[config.mk]
export PLATFORM = asap7
export DESIGN_NAME = extender_flat
export DESIGN_NICKNAME = d
export VERILOG_FILES = /design/src/rtl/extender_if.sv /design/src/rtl/extender.sv /design/src/flat_wrapper.sv
export SDC_FILE = /design/constraint.sdc
export NUM_CORES = 1
export LEC_CHECK = 0
export ABC_CLOCK_PERIOD_IN_PS = 200
export BUFFER_PORTS_ARGS = -buffer_cell BUFx2_ASAP7_75t_R
export CAP_MARGIN = 10
export CORE_MARGIN = 1
export CORE_UTILIZATION = 25
export CORNER = TC
export CTS_BUF_LIST = BUFx2_ASAP7_75t_R
export DETAILED_ROUTE_END_ITERATION = 12
export GPL_ROUTABILITY_DRIVEN = 0
export PLACE_DENSITY = 0.51
export SLEW_MARGIN = 0
export SYNTH_ARGS = -nofsm -noshare
export SYNTH_HDL_FRONTEND = slang
export SYNTH_SLANG_ARGS = --single-unit
[constraint.sdc]
# times in ps, capacitances in fF
create_clock -name clk -period 200 [get_ports clk]
set_input_delay 40 -clock clk [delete_from_list [all_inputs] [get_ports clk]]
set_output_delay 40 -clock clk [all_outputs]
set_load 0.5 [all_outputs]
[src/rtl/extender_if.sv]
// Decode-stage immediate bus: request (valid/opcode/immediate) and registered result.
// The extender takes the slave side; the producer drives the master side.
interface extender_if #(
    parameter int IMM_W  = 14,
    parameter int DATA_W = 32,
    parameter int OP_W   = 6
);
    logic              in_valid;
    logic [OP_W-1:0]   opcode;
    logic [IMM_W-1:0]  imm_in;
    logic [DATA_W-1:0] imm_out;
    logic              out_valid;
    logic              zext_out;

    modport master (
        output in_valid, opcode, imm_in,
        input  imm_out, out_valid, zext_out
    );

    modport slave (
        input  in_valid, opcode, imm_in,
        output imm_out, out_valid, zext_out
    );
endinterface

[src/rtl/extender.sv]
// Immediate extender: zero-extends for ZEXT_OP (ORI), sign-extends otherwise; 1-cycle registered.
// Optional EXTENDER_STATS_EN adds zero-/sign-extension event counters.
module extender #(
    parameter int              IMM_W   = 14,
    parameter int              DATA_W  = 32,
    parameter int              OP_W    = 6,
    parameter logic [OP_W-1:0] ZEXT_OP = OP_W'(6'b000100)
) (
    input  logic        clk,
    input  logic        rst_n,
    extender_if.slave   bus
`ifdef EXTENDER_STATS_EN
    ,
    output logic [15:0] zext_cnt,
    output logic [15:0] sext_cnt
`endif
);

    if (DATA_W < IMM_W) begin : g_width_err
        $error("extender: DATA_W must be >= IMM_W");
    end

    function automatic logic [DATA_W-1:0] zero_ext(input logic [IMM_W-1:0] v);
        return DATA_W'(v);
    endfunction

    // Sized cast of a signed operand replicates the MSB; DATA_W == IMM_W degenerates to a copy.
    function automatic logic [DATA_W-1:0] sign_ext(input logic [IMM_W-1:0] v);
        logic signed [IMM_W-1:0] vs;
        vs = v;
        return DATA_W'(vs);
    endfunction

    logic [DATA_W-1:0] imm_d, imm_q;
    logic              zext_d, zext_q;
    logic              vld_q;

    always_comb begin
        zext_d = (bus.opcode == ZEXT_OP);
        imm_d  = zext_d ? zero_ext(bus.imm_in) : sign_ext(bus.imm_in);
    end

    // Data only loads on accepted inputs, so X on an idle bus never reaches imm_out.
    always_ff @(posedge clk or negedge rst_n) begin
        if (!rst_n) begin
            imm_q  <= '0;
            zext_q <= 1'b0;
            vld_q  <= 1'b0;
        end else begin
            vld_q <= bus.in_valid;
            if (bus.in_valid) begin
                imm_q  <= imm_d;
                zext_q <= zext_d;
            end
        end
    end

    assign bus.imm_out   = imm_q;
    assign bus.zext_out  = zext_q;
    assign bus.out_valid = vld_q;

`ifdef EXTENDER_STATS_EN
    logic [15:0] zcnt_q, scnt_q;

    always_ff @(posedge clk or negedge rst_n) begin
        if (!rst_n) begin
            zcnt_q <= '0;
            scnt_q <= '0;
        end else if (bus.in_valid) begin
            if (zext_d) zcnt_q <= zcnt_q + 16'd1;
            else        scnt_q <= scnt_q + 16'd1;
        end
    end

    assign zext_cnt = zcnt_q;
    assign sext_cnt = scnt_q;
`endif

endmodule

[src/flat_wrapper.sv]
// flat-port wrapper written by rule: the top's interface ports become plain ports
module extender_flat 
#(
    parameter int              IMM_W   = 14,
    parameter int              DATA_W  = 32,
    parameter int              OP_W    = 6,
    parameter logic [OP_W-1:0] ZEXT_OP = OP_W'(6'b000100)
)
  (clk, rst_n, bus_in_valid, bus_opcode, bus_imm_in, bus_imm_out, bus_out_valid, bus_zext_out);
  extender_if #(.IMM_W(IMM_W), .DATA_W(DATA_W), .OP_W(OP_W)) bus_i ();
  input  logic clk;
  input  logic rst_n;
  input wire logic [$bits(bus_i.in_valid)-1:0] bus_in_valid;
  input wire logic [$bits(bus_i.opcode)-1:0] bus_opcode;
  input wire logic [$bits(bus_i.imm_in)-1:0] bus_imm_in;
  output wire logic [$bits(bus_i.imm_out)-1:0] bus_imm_out;
  output wire logic [$bits(bus_i.out_valid)-1:0] bus_out_valid;
  output wire logic [$bits(bus_i.zext_out)-1:0] bus_zext_out;
  assign bus_i.in_valid = bus_in_valid;
  assign bus_i.opcode = bus_opcode;
  assign bus_i.imm_in = bus_imm_in;
  assign bus_imm_out = bus_i.imm_out;
  assign bus_out_valid = bus_i.out_valid;
  assign bus_zext_out = bus_i.zext_out;
  extender #(.IMM_W(IMM_W), .DATA_W(DATA_W), .OP_W(OP_W), .ZEXT_OP(ZEXT_OP)) u_core (.clk(clk), .rst_n(rst_n), .bus(bus_i));
endmodule
==> results.yml, run 1 <==
status:
  status: "finished, violations left"
  violations: "setup timing"
cts:
  cts_sinks: 17
  cts-root-buf: "BUFx2"
  clkTransAtPathRegs_ps: 30
  ctsLongestPathBuffers: 2
  cts_made_buffers: 3
  cts_max_level: 1
  cts_tree: "built"
  clk_latency_ps: 44
flow_run:
  cap_violations: 0
yosys:
  ys_warn_count: 1
  synthTopCellsByArea: "DFFASRHQNx1, BUFx2, NOR2x1"
  synth_adder_area_share: 0
  ys_ff_latch: 17
  synth_common_cells: "INVx1, BUFx2, DFFASRHQNx1"
  synth_comb_area_leader: "buffers and inverters"
  yosys.area_share.simple: 0.132
  syn_area_sq_um: 11.9
  ys.flop_type: "DFFASRHQNx1"
  yosysUniqueCellTypes: 14
  async_reset_ff_frac: 1.00
  synth_top_cell_by_area: "DFFASRHQNx1"
  synth_compound_area_frac: 0.127
  synth.top_cell.area_share: 0.542
  syn-instance-count: 90
  synth_xor_xnor_area_share: 0
  synthMostInstantiatedCell: "INVx1"
  synth-seq-area-share: 0.542
  avgSynthCellArea_sq_um: 0.132
global_route:
  grt_pass1_vias: 875
  grt_start_max_net_pins: 19
  grt_pass1_wl_microns: 397
  grt_usage: 0.0406
  grt-ovfl-total: 0
sta:
  fin_tns_setup_ps: -169
  slew_violations: 0
  worst_clock_skew_ps: 0
  slew_headroom: 0.766
  finalHoldViolCount: 0
  max_freq_mhz: 4770
  setup_violations: 18
  period_share: 1.05
  setup_slack_ps: -9.73
  worstMarginPinSlew_ps: 74.9
  min_period_ps: 210
  rsz0062_at_grt: "true"
drt:
  drc_errors: 0
  dr.pass1.iters: 2
  wl_microns: 258
  final_antenna_net_count: 0
  viasPerCell: 4.44
  vias: 906
  routedWlPerCell_microns: 1.26
  drt_iter0_drc: 26
place:
  dpl_cell_area_sq_um: 17.1
  hpwl_microns: 207
  port_buffers: 56
floorplan:
  io_pins: 57
  dieArea_sq_um: 79.2
  rows: 25
  die_h_microns: 8.90
  start_util: 0.257
  die_x_microns: 8.90
  design.core.area_sq_um: 46.3
worst_setup_path:
  worstPathMaxFanout: 9
  path_class: "flop to output port"
  cp-start-kind: "flop"
  arrival_ps: 170
  slowest_stage: "DFFASRHQNx1"
  end_kind: "output port"
  slowest_delay_ps: 69
  cp_cell_sequence: "INVx2 -> BUFx6f -> BUFx2"
  cp_data_required_time_ps: 160
pwr:
  switchingPower_uw: 61.9
  swShare: 0.301
  power-per-cell-area_mw_per_mm2: 11400
  p_seq_frac: 0.451
  internal_power_uw: 143
  vdd_drop_max_v: 0.00165
  power_frac_clock: 0.250
  power_leakage_nw: 11.5
  power.share.combinational: 0.299
worst_hold_path:
  hold_class: "primary input to flop"
layout:
  diodes: 0
  final_layout_size_suffix_gt1_frac: 0.461
  area_growth_pct: 51.5
  final_net_count: 178
  final_area_sq_um: 18.0
==> per-stage QoR <==
stage	cells	setup WS, ps	total power [mW]	hold WS [ps]	utilization
after detailed placement	196	29.2	0.151	53.2	0.370
after CTS	202	-12.7	0.204	8.68	0.381
final	204	-9.73	0.205	10.1	0.389
after global placement	196	31.9	0.150	52.5	0.370
after global routing	204	-17.0	0.215	5.89	0.389
after floorplan	106	17.5	0.126	18.8	-
==> critical path: cells and delay by family, from the launching register on <==
family	cells	cell delay (ps)
buf+inv	3	57
flops	1	69
==> cells in the final DEF (no fill, tap or decap) <==
cell / synthesis / routed
AO21x2: 1 / 1
BUFx3: 2 / 13
BUFx2: 18 / 51
NOR3x1: 1 / 1
INVx2: 0 / 1
NAND2x1: 2 / 2
BUFx6f: 0 / 4
OAI21x1: 1 / 1
NOR2x1: 13 / 13
OA21x2: 1 / 1
OAI22x1: 1 / 1
TIEHIx1: 1 / 17
AO21x1: 12 / 12
OR4x1: 1 / 1
DFFASRHQNx1: 17 / 17
INVx1: 19 / 18
==> cell type report <==
type,count,area (sq um)
sequential,17,6.44
clock buffer,4,0.292
multi-input combinational,33,3.09
timing repair buffer,64,5.15
tap,50,1.46
inverter,19,0.846
tie,17,0.744
fill,246,28.3
==> kinds of logic after synthesis <==
logic type             count (synthesis)
AOI/OAI and AO/OA                     16
buffers and inverters                 39
DFF                                   17
and+or+nand+nor                       17
other                                  1
==> repair_timing <==
item	CTS	global route
resized for setup	2	14
endpoints found under the hold margin	17	0
gates cloned	0	1
setup buffers	1	1
setup endpoints to repair	18	18
hold buffers	1	0
==> power by group through the flow <==
stage | clock network [mW] | logic (mW) | registers (mW)
after floorplan | 0 | 0.0318 | 0.0943
after global placement | 0 | 0.0550 | 0.0949
after detailed placement | 0 | 0.0555 | 0.0950
after CTS | 0.0535 | 0.0577 | 0.0925
after global routing | 0.0565 | 0.0652 | 0.0931
final | 0.0513 | 0.0613 | 0.0926
==> state kept, by name, indices dropped and copies added (netlist names) <==
name / cells
u_core.bus.imm_out: 15
u_core.bus.out_valid: 1
u_core.bus.zext_out: 1
==> path summary, 6_finish.rpt <==
| path | startpoint | endpoint | slack [ps] | cells past startpoint |
|---|---|---|---|---|
| max | u_core.bus.imm_out[30] | bus_imm_out[23] | -10 | 3 |
| min | bus_imm_in[9] | u_core.bus.imm_out[9] | 10 | 2 |
| max reg2reg | u_core.bus.imm_out[30] | u_core.bus.imm_out[30] | 64 | 3 |
| min reg2reg | u_core.bus.imm_out[13] | u_core.bus.imm_out[13] | 57 | 1 |
| max in group asynchronous | rst_n | u_core.bus.imm_out[3] | 164 | 2 |
| min in group asynchronous | rst_n | u_core.bus.imm_out[5] | 13 | 2 |
==> per-layer routing <==
layer / routed length [microns] / part of all wire / global-route usage
M7: 0 / 0 / 0
M6: 0 / 0 / 0
M5: 17 / 0.066 / 0.0210
M4: 41 / 0.16 / 0.0322
M3: 100 / 0.39 / 0.0657
M2: 99 / 0.38 / 0.0837
(Power assumes the default switching activity.)
==> inputs of run 2 (changes only) <==
Settings changed: CORE_ASPECT_RATIO from default to 1.4.
==> results.yml, run 2 (synthesized netlist as in run 1, its figures left out) <==
layout:
  num-fill-cells: 260
  final_layout_size_suffix_gt1_frac: 0.454
  diodes: 0
  post-route-util: 0.396
  largest_register_ffs: 15
  layout_common_cells: "BUFx2, INVx1, DFFASRHQNx1, TIEHIx1, NOR2x1"
  layout_commonest_cell: "BUFx2"
  final_area_sq_um: 17.9
  final_net_count: 176
  area_growth_pct: 50.6
sta:
  period_share: 1.05
  min_period_ps: 210
  setup_slack_ps: -9.85
  slew_violations: 0
  finalHoldViolCount: 0
  worstMarginPinSlew_ps: 74.6
  worst_clock_skew_ps: 0
  fin_tns_setup_ps: -169
  rsz0062_at_grt: "true"
  setup_violations: 18
  max_freq_mhz: 4770
  slew_headroom: 0.767
status:
  violations: "setup timing"
  status: "finished, violations left"
pwr:
  swShare: 0.312
  total_power_uw: 199
  vdd_drop_max_v: 0.00375
  switchingPower_uw: 62.2
  power_frac_clock: 0.244
  p_seq_frac: 0.463
  power_leakage_nw: 11.0
  power-per-cell-area_mw_per_mm2: 11100
  internal_power_uw: 137
  power.share.combinational: 0.293
cts:
  clkTransAtPathRegs_ps: 31
  ctsLongestPathBuffers: 2
  clk_latency_ps: 45
  cts_max_level: 1
  cts_sinks: 17
  cts_tree: "built"
  cts-root-buf: "BUFx2"
  cts_made_buffers: 3
worst_setup_path:
  worstPathMaxFanout: 9
  cp_data_required_time_ps: 160
  path_class: "flop to output port"
  arrival_ps: 170
  end_kind: "output port"
  cp-start-kind: "flop"
drt:
  vias: 892
  final_antenna_net_count: 0
  viasPerCell: 4.25
  routedWlPerCell_microns: 1.19
  drc_errors: 0
  wl_microns: 250
  drt_iter0_drc: 9
  dr.pass1.iters: 2
place:
  post-place-ws_ps: 29.1
  dpl_cell_area_sq_um: 17.2
  port_buffers: 56
  hpwl_microns: 202
floorplan:
  die_x_microns: 7.83
  start_util: 0.263
  io_pins: 57
  design.core.area_sq_um: 45.2
  rows: 29
  die_h_microns: 10.2
  dieArea_sq_um: 79.6
worst_hold_path:
  hold_class: "primary input to flop"
global_route:
  grt_start_max_net_pins: 19
  grt_pass1_vias: 909
  grt_pass1_wl_microns: 395
  grt_usage: 0.0398
  grt-ovfl-total: 0
flow_run:
  cap_violations: 0
==> run 2: worst paths after layout <==
kind / start / end / slack (ps) / depth (start not counted)
max: u_core.bus.imm_out[30] / bus_imm_out[29] / -10 / 3
min: bus_imm_in[10] / u_core.bus.imm_out[10] / 9 / 2
max reg2reg: u_core.bus.imm_out[30] / u_core.bus.imm_out[30] / 79 / 2
min reg2reg: u_core.bus.imm_out[13] / u_core.bus.imm_out[13] / 56 / 1
max in group asynchronous: rst_n / u_core.bus.imm_out[30] / 164 / 2
min in group asynchronous: rst_n / u_core.bus.imm_out[0] / 12 / 2
==> run 2: power groups by stage <==
stage	Clock (mW)	Sequential, mW	Combinational [mW]
4_1_cts	0.0506	0.0924	0.0590
3_3_place_gp	0	0.0947	0.0544
5_1_grt	0.0530	0.0930	0.0623
6_report	0.0488	0.0923	0.0584
3_5_place_dp	0	0.0949	0.0546
2_1_floorplan	0	0.0943	0.0318
==> run 2: cell type report <==
| cell class | instances | area (sq um) | share of cell area |
|---|---|---|---|
| Sequential cell | 17 | 6.44 | 0.360 |
| Multi-Input combinational cell | 33 | 3.09 | 0.172 |
| Tie cell | 17 | 0.744 | 0.0415 |
| Tap cell | 58 | 1.69 | 0.0944 |
| Clock inverter | 1 | 0.0583 | 0.00325 |
| Clock buffer | 3 | 0.219 | 0.0122 |
| Timing Repair Buffer | 62 | 4.83 | 0.269 |
| Inverter | 19 | 0.846 | 0.0472 |
==> run 2: per-layer routing <==
metal | wire, microns | share of wire | global-route usage
M4 | 21 | 0.084 | 0.0139
M5 | 32 | 0.13 | 0.0368
M6 | 0 | 0 | 0
M3 | 110 | 0.44 | 0.0691
M2 | 86 | 0.34 | 0.0786
M7 | 0 | 0 | 0
==> run 2: repair_timing <==
action / CTS / global route
setup buffers: 1 / 0
endpoints found under the hold margin: 17 / 0
gates cloned: 1 / 0
endpoints found under the setup margin: 18 / 18
resized for setup: 8 / 2
pin swaps: 0 / 0
hold buffers: 1 / 0
==> run 2: per-stage QoR <==
stage | hold slack, ps | instances
6_report | 8.79 | 210
5_1_grt | 6.40 | 210
4_1_cts | 7.15 | 210
3_5_place_dp | 52.6 | 203
3_3_place_gp | 51.9 | 203
2_1_floorplan | 18.8 | 106
==> run 2: worst max-delay path, cell delays in order (launching register included) <==
cell and delay (ps):
DFFASRHQNx1 69, INVx2 17, BUFx6f 22, BUFx2 18
==> inputs of run 3 (changes only) <==
--- a/config.mk
+++ b/config.mk
@@ -7,3 +7,3 @@
 export LEC_CHECK = 0
-export ABC_CLOCK_PERIOD_IN_PS = 200
+export ABC_CLOCK_PERIOD_IN_PS = 230
 export BUFFER_PORTS_ARGS = -buffer_cell BUFx2_ASAP7_75t_R
==> constraint.sdc (replaced) <==
# times in ps, capacitances in fF
create_clock -name clk -period 230 [get_ports clk]
set_input_delay 46 -clock clk [delete_from_list [all_inputs] [get_ports clk]]
set_output_delay 46 -clock clk [all_outputs]
set_load 10 [all_outputs]
==> results.yml, run 3 (synthesized netlist as in run 1, its figures left out) <==
sta:
  min_period_ps: 235
  fin_tns_setup_ps: -78.9
  setup_violations: 18
  finalHoldViolCount: 0
  period_share: 1.02
  slew_violations: 0
  worst_clock_skew_ps: 0
  slew_headroom: 0.753
  rsz0062_at_grt: "true"
  max_freq_mhz: 4260
  setup_slack_ps: -4.74
  worstMarginPinSlew_ps: 79.0
floorplan:
  dieArea_sq_um: 79.6
  die_x_microns: 7.83
  start_util: 0.263
  rows: 29
  design.core.area_sq_um: 45.2
  io_pins: 57
  die_h_microns: 10.2
drt:
  final_antenna_net_count: 0
  drc_errors: 0
  wl_microns: 247
  routedWlPerCell_microns: 1.20
  dr.pass1.iters: 2
  drt_iter0_drc: 38
  viasPerCell: 4.17
  vias: 858
pwr:
  power-per-cell-area_mw_per_mm2: 13200
  vdd_drop_max_v: 0.00361
  total_power_uw: 233
  power_leakage_nw: 10.9
cts:
  clk_latency_ps: 45
  cts-root-buf: "BUFx2"
  cts_made_buffers: 3
  cts_max_level: 1
  cts_sinks: 17
  ctsLongestPathBuffers: 2
  cts_tree: "built"
  clkTransAtPathRegs_ps: 29
layout:
  num-fill-cells: 239
  final_net_count: 172
  diodes: 0
  area_growth_pct: 48.7
  layout_common_cells: "BUFx2, BUFx3, INVx1, DFFASRHQNx1, TIEHIx1"
  largest_register_ffs: 15
  layout_commonest_cell: "BUFx2"
  fin_cells: 206
  final_layout_size_suffix_gt1_frac: 0.439
  post-route-util: 0.391
worst_setup_path:
  crit_cells: 2
  arrival_ps: 189
  slowest_delay_ps: 73
  worstPathMaxFanout: 18
  regToRegEndpoint: "u_core.bus.imm_out[30]"
  crit_buf_inv: 2
  end_kind: "output port"
  slowest_stage: "DFFASRHQNx1"
  crit_path_start: "u_core.bus.imm_out[30]"
  r2r_cells: 2
  path_class: "flop to output port"
  cp-start-kind: "flop"
  r2r-start: "u_core.bus.imm_out[30]"
  cp_data_required_time_ps: 184
  cp-endpoint: "bus_imm_out[21]"
  worst-r2r-setup-slack_ps: 104
  cpLargestDelayFamily: "flip-flops"
  cp_cell_sequence: "INVx3 -> BUFx3"
global_route:
  grt-ovfl-total: 0
  grt_start_max_net_pins: 21
  grt_pass1_vias: 885
  grt_pass1_wl_microns: 383
  grt_usage: 0.0390
place:
  port_buffers: 56
  post-place-ws_ps: 36.3
  hpwl_microns: 195
  dp_cells: 201
flow_run:
  cap_violations: 0
status:
  violations: "setup timing"
  status: "finished, violations left"
worst_hold_path:
  hold_class: "primary input to asynchronous set/reset pin"
==> run 3: changes by cell type in the layout (fill, tap and decap cells not counted), sizes merged <==
cell | before | now
BUF | 65 | 61
==> run 3: worst register-to-register path: stages, from the launching register on <==
cell	delay [ps]
DFFASRHQNx1	73
BUFx3	27
OAI22x1	11
==> run 3: routing by layer <==
metal,GRT usage,vias to the layer above,wire length [microns]
M7,0,-,0
M6,0,0,0
M5,0.0373,0,31
M4,0.0172,38,28
M3,0.0691,67,111
M2,0.0715,405,75
M1,-,348,-
==> run 3: cell type report <==
type | instances | area, sq um | share of cell area
Sequential cell | 17 | 6.44 | 0.364
Timing Repair Buffer | 58 | 4.58 | 0.259
Multi-Input combinational cell | 33 | 3.09 | 0.175
Tap cell | 58 | 1.69 | 0.0956
Inverter | 19 | 0.860 | 0.0486
Tie cell | 17 | 0.744 | 0.0420
Clock buffer | 3 | 0.219 | 0.0124
Clock inverter | 1 | 0.0583 | 0.00330
==> run 3: worst min path at each step <==
stage                                 startpoint                      to  slack [ps]  depth (start not counted)
after global routing                       rst_n   u_core.bus.imm_out[9]           3                          1
after detailed placement  u_core.bus.imm_out[13]  u_core.bus.imm_out[13]          58                          1
after global placement    u_core.bus.imm_out[13]  u_core.bus.imm_out[13]          57                          1
after CTS                                  rst_n   u_core.bus.imm_out[7]           3                          1
after floorplan                            rst_n   u_core.bus.imm_out[0]          25                          0
final                                      rst_n   u_core.bus.imm_out[1]           4                          1
==> run 3: timing repair <==
action                                  CTS  global route
setup buffers                             1             0
hold buffers                              0             0
hold endpoints to repair                  0             0
endpoints found under the setup margin   18            18
resized for setup                        19             0
==> run 3: metrics by stage <==
stage / hold slack (ps) / instance area [sq um]
after global placement: 57.3 / 17.0
after CTS: 3.02 / 17.7
final: 3.85 / 17.7
after floorplan: 24.8 / 12.6
after detailed placement: 58.0 / 17.0
after global routing: 2.57 / 17.7
==> run 3: power by group <==
part           internal [mW]  switching (mW)  leakage (nW)
clock network         0.0146          0.0276         0.256
registers             0.0753         0.00518          2.94
logic                 0.0303          0.0801          7.71
total                  0.120           0.113          10.9
